## config.mk

```make
export PLATFORM = asap7
export DESIGN_NAME = alu_op_sequencer
export DESIGN_NICKNAME = d
export VERILOG_FILES = /design/src/rtl/alu_op_sequencer.sv
export SDC_FILE = /design/constraint.sdc
export NUM_CORES = 1
export LEC_CHECK = 0
export BUFFER_PORTS_ARGS = -buffer_cell BUFx2_ASAP7_75t_R
export CORE_AREA = 1 1 7.8 8
export CORNER = TC
export CTS_CLUSTER_SIZE = 40
export DETAILED_ROUTE_END_ITERATION = 10
export DIE_AREA = 0 0 8.8 9
export PLACE_DENSITY = 0.81
export SLEW_MARGIN = 20
export SYNTH_ARGS = -nofsm -noshare
export SYNTH_HDL_FRONTEND = slang
export SYNTH_SLANG_ARGS = --single-unit
```

## constraint.sdc

```tcl
# times in ps, capacitances in fF
create_clock -name clk -period 490 [get_ports clk]
set_input_delay 24.5 -clock clk [delete_from_list [all_inputs] [get_ports clk]]
set_output_delay 24.5 -clock clk [all_outputs]
set_load 0.5 [all_outputs]
```

## src/rtl/alu_op_sequencer.sv

```systemverilog
// Sequences one ALU select code per cycle for each set bit of op_mask, packing the outputs.
// Latency: result_valid rises popcount(op_mask) edges after start is accepted (same edge if mask is empty).
// Backpressure: result, result_valid and ALU drive hold in DONE until result_ready; start is ignored while busy.
module alu_op_sequencer #(
    parameter int OPW = 2,
    parameter int RW  = 2*OPW
) (
    input  logic            clk,
    input  logic            rst_n,
    input  logic            start,
    input  logic [OPW-1:0]  a_in,
    input  logic [OPW-1:0]  b_in,
    input  logic [3:0]      op_mask,
    output logic            busy,
    output logic [OPW-1:0]  alu_a,
    output logic [OPW-1:0]  alu_b,
    output logic [1:0]      alu_sel,
    input  logic [RW-1:0]   alu_y,
    output logic [4*RW-1:0] result,
    output logic            result_valid,
    input  logic            result_ready
);

    typedef enum logic [1:0] {IDLE, RUN, DONE} state_t;

    state_t     state;
    logic [3:0] mask_q;
    logic [1:0] first_sel;
    logic [1:0] next_sel;
    logic       has_next;

    // Descending scans so the lowest qualifying index wins.
    always_comb begin
        first_sel = 2'd0;
        for (int i = 3; i >= 0; i--) begin
            if (op_mask[i]) first_sel = 2'(i);
        end
    end

    always_comb begin
        has_next = 1'b0;
        next_sel = alu_sel;
        for (int i = 3; i >= 0; i--) begin
            if (mask_q[i] && (2'(i) > alu_sel)) begin
                has_next = 1'b1;
                next_sel = 2'(i);
            end
        end
    end

    always_ff @(posedge clk or negedge rst_n) begin
        if (!rst_n) begin
            state        <= IDLE;
            mask_q       <= '0;
            alu_a        <= '0;
            alu_b        <= '0;
            alu_sel      <= '0;
            result       <= '0;
            result_valid <= 1'b0;
        end else begin
            case (state)
                IDLE: begin
                    if (start) begin
                        mask_q <= op_mask;
                        alu_a  <= a_in;
                        alu_b  <= b_in;
                        result <= '0;
                        if (op_mask != 4'd0) begin
                            alu_sel <= first_sel;
                            state   <= RUN;
                        end else begin
                            result_valid <= 1'b1;
                            state        <= DONE;
                        end
                    end
                end
                RUN: begin
                    result[RW*alu_sel +: RW] <= alu_y;
                    if (has_next) begin
                        alu_sel <= next_sel;
                    end else begin
                        result_valid <= 1'b1;
                        state        <= DONE;
                    end
                end
                DONE: begin
                    if (result_ready) begin
                        result_valid <= 1'b0;
                        state        <= IDLE;
                    end
                end
                default: state <= IDLE;
            endcase
        end
    end

    assign busy = (state != IDLE);

endmodule

```

==> out/metrics.yaml, run 1 <==
clocking:
  clockBufferDepth: 2
  clock_latency_ps: 53
  cts-root-buf: "BUFx2"
  path_clk_slew_ps: 46
  numCtsBuffers: 3
  cts_num_sinks: 28
  htree_levels: 1
  cts_tree: "done"
worst_setup_path:
  r2r_cells: 5
  worstSetupStartpointType: "flip-flop"
  end_kind: "flip-flop"
  r2r_slack_ps: 201
  required_ps: 529
  r2r-start: "state[1]$_DFFE_PN0P_"
  path_class: "flip-flop to flip-flop"
  arrival_ps: 328
  critPathCapture: "state[1]$_DFFE_PN0P_"
  worst-path-max-fanout: 22
  startpoint: "state[1]$_DFFE_PN0P_"
  r2r-end: "state[1]$_DFFE_PN0P_"
detailed_routing:
  drc_errors: 0
  drtIter0Drc: 95
  routed_via_density: 5.56
  num_vias: 1489
  routed_wl_microns: 373
  first_pass_iters: 4
  wire_per_inst_microns: 1.39
  antenna_left: 0
finish:
  layout-drive-gt1-share_pct: 40.8
  mostFrequentLayoutCells: "BUFx2 (56), INVx1 (28), DFFASRHQNx1 (28), TIEHIx1 (28), OA21x2 (18)"
  diodes: 0
  final_nets: 235
  final_area_sq_um: 26.5
  layout_commonest_cell: "BUFx2"
  final_cells: 268
  area_growth_pct: 31.5
min_path:
  min_path_type: "primary input to flip-flop"
power_and_ir_drop:
  peakVddDrop_v: 0.00233
  power.density_nw_per_um2: 11600
  cellLeakagePower_nw: 17.2
global_routing:
  grt_usage_pct: 6.25
  grt_pass1_vias: 1424
  grt_max_degree: 25
  grt_pass1_wl_microns: 619
  overflow: 0
placed_design:
  dp_cells: 250
  placed_area_sq_um: 25.2
  post-place-ws_ps: 203
  io_buffers: 39
  dp_hpwl_microns: 287
  gp_congestion: 0.479
sta:
  fin_tns_setup_ps: 0
  worst_pin_slew_ps: 104
  maxSlewViolCount: 0
  period_share_pct: 59.0
  hold_viol: 0
  maxSlewHeadroom_pct: 67.6
  setup_viol: 0
  setup_slack_ps: 201
  rsz0062_at_grt: "false"
  skew_ps: 6.08
  period_needed_ps: 289
  clock.fmax_ghz: 3.46
synthesis:
  ys_types: 24
  yosysSeqAreaShare_pct: 52.6
  yosys_warnings: 1
  synth_area_sq_um: 20.2
  synth_cells: 139
  synth_seq_cells: 28
  postSynthAreaPerCell_sq_um: 0.145
die:
  start_util_pct: 44.3
  core_sq_um: 45.6
  fp.dieW_microns: 8.80
  boundaryPins: 40
  die_h_microns: 9
  rows: 25
  dieArea_sq_um: 79.2
run_status:
  outcome: "finished, final reports clean"
flow_run:
  cap_violations: 0
==> synthesized netlist by cell type, drive strengths merged <==
cell,n,area [sq um]
AND2,7,0.671
AND3,4,0.350
NOR2,3,0.262
AOI21,1,0.117
OAI21,14,1.63
AO211,1,0.233
INV,30,1.34
OR3,3,0.262
BUF,6,0.525
OA22,1,0.146
AND4,1,0.102
OA222,1,0.175
TIEHI,1,0.0437
AO21,12,1.05
AO221,1,0.146
OR4,1,0.102
OA211,1,0.117
DFFASRHQN,28,10.6
NAND2,5,0.437
OA21,18,1.84
==> per-stage QoR <==
step,util [%],hold WS (ps),power (mW)
finish,58.2,2.92,0.307
global route,58.2,0.645,0.321
CTS,58.0,0.166,0.309
detailed placement,55.3,49.4,0.281
global placement,55.3,48.9,0.279
floorplan,-,3.34,0.243
==> how the worst min path moves through the flow <==
stage	startpoint	end	slack, ps	cells past startpoint
finish	op_mask[0]	alu_sel[1]$_DFFE_PN0P_	3	3
floorplan	rst_n	alu_a[0]$_DFFE_PN0P_	3	0
CTS	a_in[1]	alu_a[1]$_DFFE_PN0P_	0.2	3
global placement	rst_n	state[0]$_DFFE_PN0P_	49	1
detailed placement	rst_n	state[0]$_DFFE_PN0P_	49	1
global route	op_mask[0]	alu_sel[1]$_DFFE_PN0P_	0.6	3
==> state kept, by name, summed over array words and instances, names as in the netlist <==
register      cells
result           16
alu_a             2
result_valid      1
alu_b             2
state             2
mask_q            3
alu_sel           2
==> metal layers <==
metal	wire, microns	track usage [%]	up-vias	part of all wire (%)
M1	-	-	578	-
M2	124	12.5	787	33
M3	185	13.1	97	50
M4	40	1.72	27	11
M5	22	3.21	0	5.9
M6	0	0	0	0
M7	0	0	-	0
==> report_power, final <==
| part | total (mW) | internal, mW | switching [mW] |
|---|---|---|---|
| Combinational | 0.153 | 0.0843 | 0.0688 |
| Sequential | 0.127 | 0.102 | 0.0244 |
| Clock | 0.0274 | 0.00729 | 0.0201 |
==> worst max-delay path, stage by stage, from the launching register on <==
cell and delay (ps):
DFFASRHQNx1 93, AND3x1 34, BUFx3 42, INVx1 51, OA21x2 39, NAND2x1 14
==> final cells by class <==
class                      count  area [sq um]
sequential                    28          10.6
timing repair buffer          54          3.95
tie                           28          1.22
multi-input combinational     74          7.64
tap                           50          1.46
clock buffer                   3         0.219
clock inverter                 1        0.0729
inverter                      30          1.34
fill                         273          19.0
==> cells by family (layout without fill, tap and decap cells) <==
logic type | after synthesis | after routing | share of synthesized area, %
simple gates | 24 | 24 | 10.8
compound gates | 50 | 50 | 27.0
other cells | 1 | 28 | 0.217
buf+inv | 36 | 88 | 9.26
flops | 28 | 28 | 52.6
==> what timing repair did <==
action,in CTS,in global routing
hold buffers,13,1
hold endpoints to repair,51,1
setup endpoints to repair,0,0
resized for setup,0,0
setup buffers,0,0
(Power assumes the default switching activity.)
==> run 2, diff against run 1 <==
Settings changed: ABC_AREA from default to 1, CORE_AREA 1 1 7.8 8 to 1 1 8 8.2, DIE_AREA 0 0 8.8 9 to 0 0 9 9.2, PLACE_DENSITY 0.81 to 0.83.
Clock period 490 ps to 240 ps, I/O delays scaled along.
==> run 2 against run 1 <==
Net effect:
- setup slack lost 190 ps
- worst hold slack worse by 3.1 ps
- global-route usage down 0.17 points
- clock power increased by 100%
- die area is 4.5% higher
- first-iteration DRC count fell by 77%
- maximum frequency grew 25%
- combinational power up 120%
- the flow now finishes with violations (negative hold slack)
- register-to-register slack worse by 190 ps
- highest routed layer unchanged
- core utilization is 0.44 points higher
- sequential power up 90%
- largest cell class unchanged
==> out/metrics.yaml, run 2 <==
worst_setup_path:
  required_ps: 274  # was 529 ps
  r2r_cells: 4  # was 5
  r2r_slack_ps: 8  # was 201 ps
  r2r-end: "result[4]$_DFFE_PN0P_"  # was state[1]$_DFFE_PN0P_
  r2r-start: "alu_sel[1]$_DFFE_PN0P_"  # was state[1]$_DFFE_PN0P_
  end_kind: "flip-flop"  # unchanged
  worst-path-max-fanout: 5  # was 22
  worstSetupStartpointType: "flip-flop"  # unchanged
  arrival_ps: 266  # was 328 ps
  path_class: "flip-flop to flip-flop"  # unchanged
run_status:
  outcome: "finished, violations left"  # was finished, final reports clean
  violations: "negative hold slack"
finish:
  final_cells: 286  # was 268
  num-fill-cells: 251  # was 273
  layout_commonest_cell: "BUFx2"  # unchanged
  final_nets: 251  # was 235
  mostFrequentLayoutCells: "BUFx2 (69), DFFASRHQNx1 (28), TIEHIx1 (28), INVx1 (27), AO22x1 (17)"  # was BUFx2 (56), INVx1 (28), DFFASRHQNx1 (28), TIEHIx1 (28), OA21x2 (18)
  layout-drive-gt1-share_pct: 37.2  # was 40.8%
  area_growth_pct: 35.7  # was 31.5%
  register_area_sq_um: 10.6  # unchanged
  largest_reg_flops: 16  # unchanged
  multi_input_area_sq_um: 8.53  # was 7.64 sq um
  diodes: 0  # unchanged
  reg.largest.list: "result x16, mask_q x3"  # unchanged
  top_register: "result"  # unchanged
die:
  die_h_microns: 9.20  # was 9 microns
  core_sq_um: 48.9  # was 45.6 sq um
  start_util_pct: 43.2  # was 44.3%
  fp.dieW_microns: 9  # was 8.80 microns
  rows: 26  # was 25
  dieArea_sq_um: 82.8  # was 79.2 sq um
  boundaryPins: 40  # unchanged
sta:
  maxSlewViolCount: 0  # unchanged
  maxSlewHeadroom_pct: 62.9  # was 67.6%
  setup_slack_ps: 8.32  # was 201 ps
  skew_ps: 6.04  # was 6.08 ps
  hold_slack_ps: -0.131  # was 2.92 ps
  setup_viol: 0  # unchanged
  period_needed_ps: 232  # was 289 ps
  clock.fmax_ghz: 4.32  # was 3.46 GHz
  worst_pin_slew_ps: 119  # was 104 ps
  hold_viol: 1  # was 0
  rsz0062_at_grt: "false"  # unchanged
  period_share_pct: 96.5  # was 59.0%
  fin_tns_setup_ps: 0  # unchanged
synthesis:
  yosys.area_share.simple_pct: 19.2  # was 10.8%
  postSynth.asyncResetShare_pct: 100  # unchanged
  yosys.area_share.adder_pct: 0  # unchanged
  synth_top_flop_cell: "DFFASRHQNx1"  # unchanged
  postSynthAreaPerCell_sq_um: 0.153  # was 0.145 sq um
  synth_seq_cells: 28  # unchanged
  synth_comb_area_leader: "compound AO/OA/AOI/OAI gates"  # unchanged
  synth_xor_area_share_pct: 0  # unchanged
  yosysSeqAreaShare_pct: 50.2  # was 52.6%
  ys_types: 22  # was 24
  synth_area_sq_um: 21.1  # was 20.2 sq um
  synth_cells: 138  # was 139
  synth.most_common_cell: "DFFASRHQNx1"
  synth_top_area_share_pct: 50.2  # was 52.6%
  synth_top_area_cell: "DFFASRHQNx1"  # unchanged
  synth_compound_gate_area_share_pct: 21.1  # was 27.0%
  yosys_warnings: 1  # unchanged
  synth_common_cells: "DFFASRHQNx1 (28), INVx1 (27), AO22x1 (17)"  # was DFFASRHQNx1 (28), INVx1 (28), OA21x2 (18)
  synthTopCellsByArea: "DFFASRHQNx1 (50%), AO22x1 (11%), NOR2x1 (6.2%)"  # was DFFASRHQNx1 (53%), OA21x2 (9.1%), OAI21x1 (8.1%)
detailed_routing:
  routed_via_density: 5.31  # was 5.56
  drtIter0Drc: 22  # was 95
  routed_wl_microns: 373  # unchanged
  first_pass_iters: 4  # unchanged
  wire_per_inst_microns: 1.30  # was 1.39 microns
  antenna_left: 0  # unchanged
  drc_errors: 0  # unchanged
  num_vias: 1520  # was 1489
power_and_ir_drop:
  power.density_nw_per_um2: 22100  # was 11600 nW/um^2
  total_power_uw: 632  # was 307 uW
  cellLeakagePower_nw: 17.7  # was 17.2 nW
  peakVddDrop_v: 0.00493  # was 0.00233 V
global_routing:
  grt_pass1_vias: 1551  # was 1424
  grt_pass1_wl_microns: 646  # was 619 microns
  grt_max_degree: 29  # was 25
  grt_usage_pct: 6.09  # was 6.25%
  overflow: 0  # unchanged
placed_design:
  dp_hpwl_microns: 296  # was 287 microns
  io_buffers: 39  # unchanged
  dp_cells: 255  # was 250
  gp_congestion: 0.489  # was 0.479
  post-place-ws_ps: 16.2  # was 203 ps
flow_run:
  cap_violations: 0  # unchanged
clocking:
  post_cts_resized: 0  # unchanged
  path_clk_slew_ps: 48  # was 46 ps
  cts_tree: "done"  # unchanged
  cts_post_setup_buffers_inserted: 0  # unchanged
  numCtsBuffers: 3  # unchanged
  htree_levels: 1  # unchanged
  clock_latency_ps: 52  # was 53 ps
  cts-root-buf: "BUFx2"  # unchanged
  cts_num_sinks: 28  # unchanged
  clockBufferDepth: 2  # unchanged
min_path:
  min_path_type: "primary input to asynchronous set/reset pin"  # was primary input to flip-flop
[run 2: cell types whose count changed after synthesis, sizes merged, moves of 2 or more]
cell,before,now
OR3,3,1
NAND2,5,10
NOR2,3,16
AO22,0,17
AND2,7,1
OAI21,14,8
OA21,18,1
BUF,6,4
NAND3,0,2
[run 2: timing repair]
action / 4_1_cts / 5_1_grt
endpoints found under the setup margin: 0 / 0
endpoints found under the hold margin: 56 / 0
hold buffers: 27 / 0
[run 2: worst max-delay path, cell delays in order, from the launching register on]
cell         delay (ps)
DFFASRHQNx1         101
BUFx3                37
AND3x4               31
NOR2x1               17
AO22x1               27
[run 2: layout make-up]
type | instances | share of cell area (%)
tie | 28 | 4.27
clock inverter | 1 | 0.254
clock buffer | 3 | 0.763
sequential | 28 | 37.0
multi-input combinational | 74 | 29.7
inverter | 31 | 4.98
tap | 52 | 5.29
timing repair buffer | 69 | 17.7
[run 2: layer usage]
layer  vias to the layer above  track usage, %  routed length, microns
M7                           -               0                       0
M6                           0               0                       0
M5                           0            3.05                      23
M4                          26            2.30                      42
M3                          81            12.0                     181
M2                         809            12.6                     126
M1                         604               -                       -
[run 2: power breakdown]
group          leakage [nW]  switching [mW]  internal (mW)
combinational          13.0           0.177          0.159
sequential             4.48          0.0426          0.198
clock                 0.281          0.0408         0.0149
[run 2: cell families after synthesis]
kind of cell           count (synthesis)
and+or+nand+nor                       35
buffers and inverters                 35
DFF                                   28
AOI/OAI and AO/OA                     39
other                                  1
[run 2: worst max-delay path by stage]
stage                            from                     end  slack [ps]  depth (start not counted)
2_1_floorplan    state[0]$_DFFE_PN0P_  alu_sel[0]$_DFFE_PN0P_          31                          6
3_3_place_gp   alu_sel[1]$_DFFE_PN0P_  alu_sel[0]$_DFFE_PN0P_          19                          6
3_5_place_dp   alu_sel[1]$_DFFE_PN0P_  alu_sel[0]$_DFFE_PN0P_          16                          6
4_1_cts        alu_sel[1]$_DFFE_PN0P_   result[4]$_DFFE_PN0P_          10                          4
5_1_grt        alu_sel[1]$_DFFE_PN0P_   result[4]$_DFFE_PN0P_           3                          4
6_report       alu_sel[1]$_DFFE_PN0P_   result[4]$_DFFE_PN0P_           8                          4
[run 2: stage by stage]
step	cell area [sq um]	hold WS [ps]	utilization [%]
floorplan	22.3	-9.16	-
global placement	26.4	35.3	54.0
detailed placement	26.4	35.4	54.0
CTS	28.7	1.40	58.6
global route	28.7	0.977	58.6
finish	28.7	-0.131	58.6
==> run 3, diff against run 2 <==
Settings changed: CORE_AREA 1 1 8 8.2 to 1 1 7.8 8, DIE_AREA 0 0 9 9.2 to 0 0 8.8 9, PLACE_DENSITY 0.83 to 0.86.
==> run 3 against run 2 <==
Net effect:
- the flow now finishes without violations
- via count down 1.3%
- core utilization up 4.2 points
- first-iteration DRC count down 4.5%
- final area down 0.20%
- non-clock buffer count unchanged
- clock-buffer cell count unchanged
- largest power group unchanged
==> out/metrics.yaml, run 3 (synthesized netlist as in run 2, its figures left out) <==
die:
  fp.dieW_microns: 8.80  # was 9 microns
  dieArea_sq_um: 79.2  # was 82.8 sq um
  rows: 25  # was 26
  die_h_microns: 9  # was 9.20 microns
  boundaryPins: 40  # unchanged
  start_util_pct: 46.4  # was 43.2%
  core_sq_um: 45.6  # was 48.9 sq um
finish:
  num-fill-cells: 272  # was 251
  final_area_sq_um: 28.6  # was 28.7 sq um
  area_growth_pct: 35.4  # was 35.7%
  final_nets: 251  # unchanged
  diodes: 0  # unchanged
  layout_commonest_cell: "BUFx2"  # unchanged
  reg.largest.list: "result x16, mask_q x3"  # unchanged
  postLayoutCoreUtil_pct: 62.8  # was 58.6%
  layout-drive-gt1-share_pct: 37.2  # unchanged
  mostFrequentLayoutCells: "BUFx2 (69), DFFASRHQNx1 (28), TIEHIx1 (28), INVx1 (27), AO22x1 (17)"  # unchanged
  final_cells: 284  # was 286
  top_register: "result"  # unchanged
  largest_reg_flops: 16  # unchanged
worst_setup_path:
  worstSetupStartpointType: "flip-flop"  # unchanged
  path_class: "flip-flop to flip-flop"  # unchanged
  r2r_cells: 5  # was 4
  end_kind: "flip-flop"  # unchanged
  r2r_slack_ps: 14  # was 8 ps
  arrival_ps: 261  # was 266 ps
  r2r-end: "result[2]$_DFFE_PN0P_"  # was result[4]$_DFFE_PN0P_
  required_ps: 276  # was 274 ps
  r2r-start: "state[0]$_DFFE_PN0P_"  # was alu_sel[1]$_DFFE_PN0P_
  worst-path-max-fanout: 10  # was 5
detailed_routing:
  num_vias: 1501  # was 1520
  routed_wl_microns: 359  # was 373 microns
  drc_errors: 0  # unchanged
  wire_per_inst_microns: 1.26  # was 1.30 microns
  first_pass_iters: 3  # was 4
  drtIter0Drc: 21  # was 22
  routed_via_density: 5.29  # was 5.31
  antenna_left: 0  # unchanged
clocking:
  path_clk_slew_ps: 47  # was 48 ps
  clock_latency_ps: 52  # about the same
  cts-root-buf: "BUFx2"  # unchanged
  cts_tree: "done"  # unchanged
  clockBufferDepth: 2  # unchanged
  htree_levels: 1  # unchanged
  cts_num_sinks: 28  # unchanged
  post_cts_resized: 0  # unchanged
  numCtsBuffers: 3  # unchanged
placed_design:
  dp_hpwl_microns: 284  # was 296 microns
  placed_area_sq_um: 26.4  # about the same
  io_buffers: 39  # unchanged
  post-place-ws_ps: 18.3  # was 16.2 ps
  gp_congestion: 0.484  # was 0.489
  dp_cells: 253  # was 255
global_routing:
  grt_max_degree: 29  # unchanged
  grt_usage_pct: 6.17  # was 6.09%
  overflow: 0  # unchanged
  grt_pass1_vias: 1495  # was 1551
  grt_pass1_wl_microns: 621  # was 646 microns
sta:
  period_share_pct: 94.0  # was 96.5%
  period_needed_ps: 226  # was 232 ps
  clock.fmax_ghz: 4.43  # was 4.32 GHz
  worst_pin_slew_ps: 121  # was 119 ps
  maxSlewViolCount: 0  # unchanged
  hold_slack_ps: 1.78  # was -0.131 ps
  skew_ps: 5.71  # was 6.04 ps
  setup_slack_ps: 14.3  # was 8.32 ps
  maxSlewHeadroom_pct: 62.3  # was 62.9%
  fin_tns_setup_ps: 0  # unchanged
  setup_viol: 0  # unchanged
  rsz0062_at_grt: "false"  # unchanged
  hold_viol: 0  # was 1
power_and_ir_drop:
  power.density_nw_per_um2: 22000  # was 22100 nW/um^2
  comb_power_share_pct: 54.0  # was 53.1%
  switchingPower_uw: 258  # was 260 uW
  cellLeakagePower_nw: 17.7  # unchanged
  sw_frac_of_total_pct: 40.9  # was 41.1%
  peakVddDrop_v: 0.00494  # was 0.00493 V
  total_power_uw: 630  # was 632 uW
  power_frac_seq_pct: 37.2  # was 38.1%
  pwr-share-clk_pct: 8.8  # about the same
  intPower_uw: 372  # about the same
run_status:
  outcome: "finished, final reports clean"  # was finished, violations left
flow_run:
  cap_violations: 0  # unchanged
min_path:
  min_path_type: "primary input to asynchronous set/reset pin"  # unchanged
-- run 3: cell counts in the layout (fill, tap and decap cells not counted) --
Identical to the previous run, type by type.
-- run 3: how the worst max path moves through the flow --
stage                                     from                endpoint  slack, ps  cells after the start
after floorplan           state[0]$_DFFE_PN0P_  alu_sel[0]$_DFFE_PN0P_         31                      6
after global routing      state[0]$_DFFE_PN0P_  alu_sel[1]$_DFFE_PN0P_          2                      6
final                     state[0]$_DFFE_PN0P_   result[2]$_DFFE_PN0P_         14                      5
after CTS                 state[0]$_DFFE_PN0P_  alu_sel[1]$_DFFE_PN0P_         16                      6
after global placement    state[0]$_DFFE_PN0P_  alu_sel[1]$_DFFE_PN0P_         21                      6
after detailed placement  state[0]$_DFFE_PN0P_  alu_sel[1]$_DFFE_PN0P_         18                      6
-- run 3: critical path, cell delays in order (launching register included) --
cell	delay (ps)
DFFASRHQNx1	85
INVx3	18
AND2x6	33
AND3x4	29
NOR2x1	17
AO22x1	26
-- run 3: final cells by class --
type                            count  area, sq um  area share, %
Multi-Input combinational cell     74         8.53           29.8
Tap cell                           50         1.46           5.09
Inverter                           31         1.43           4.99
Clock buffer                        3        0.219          0.764
Clock inverter                      1       0.0729          0.255
Tie cell                           28         1.22           4.28
Timing Repair Buffer               69         5.07           17.7
Sequential cell                    28         10.6           37.1
-- run 3: what timing repair did --
| action | 4_1_cts | 5_1_grt |
|---|---|---|
| setup buffers | 0 | 0 |
| hold buffers | 27 | 0 |
| hold endpoints to repair | 56 | 0 |
-- run 3: power groups by stage --
stage,registers [mW],clock network [mW],logic (mW)
5_1_grt,0.237,0.0599,0.363
4_1_cts,0.234,0.0567,0.344
2_1_floorplan,0.234,0,0.268
6_report,0.234,0.0556,0.340
3_3_place_gp,0.239,0,0.332
3_5_place_dp,0.239,0,0.336
-- run 3: metal layers --
layer  track usage [%]  routed length, microns  vias up
M7                   0                       0        -
M1                   -                       -      604
M5                2.59                      19        0
M3                12.6                     177       71
M4                2.29                      30       24
M2                12.7                     131      802
M6                   0                       0        0
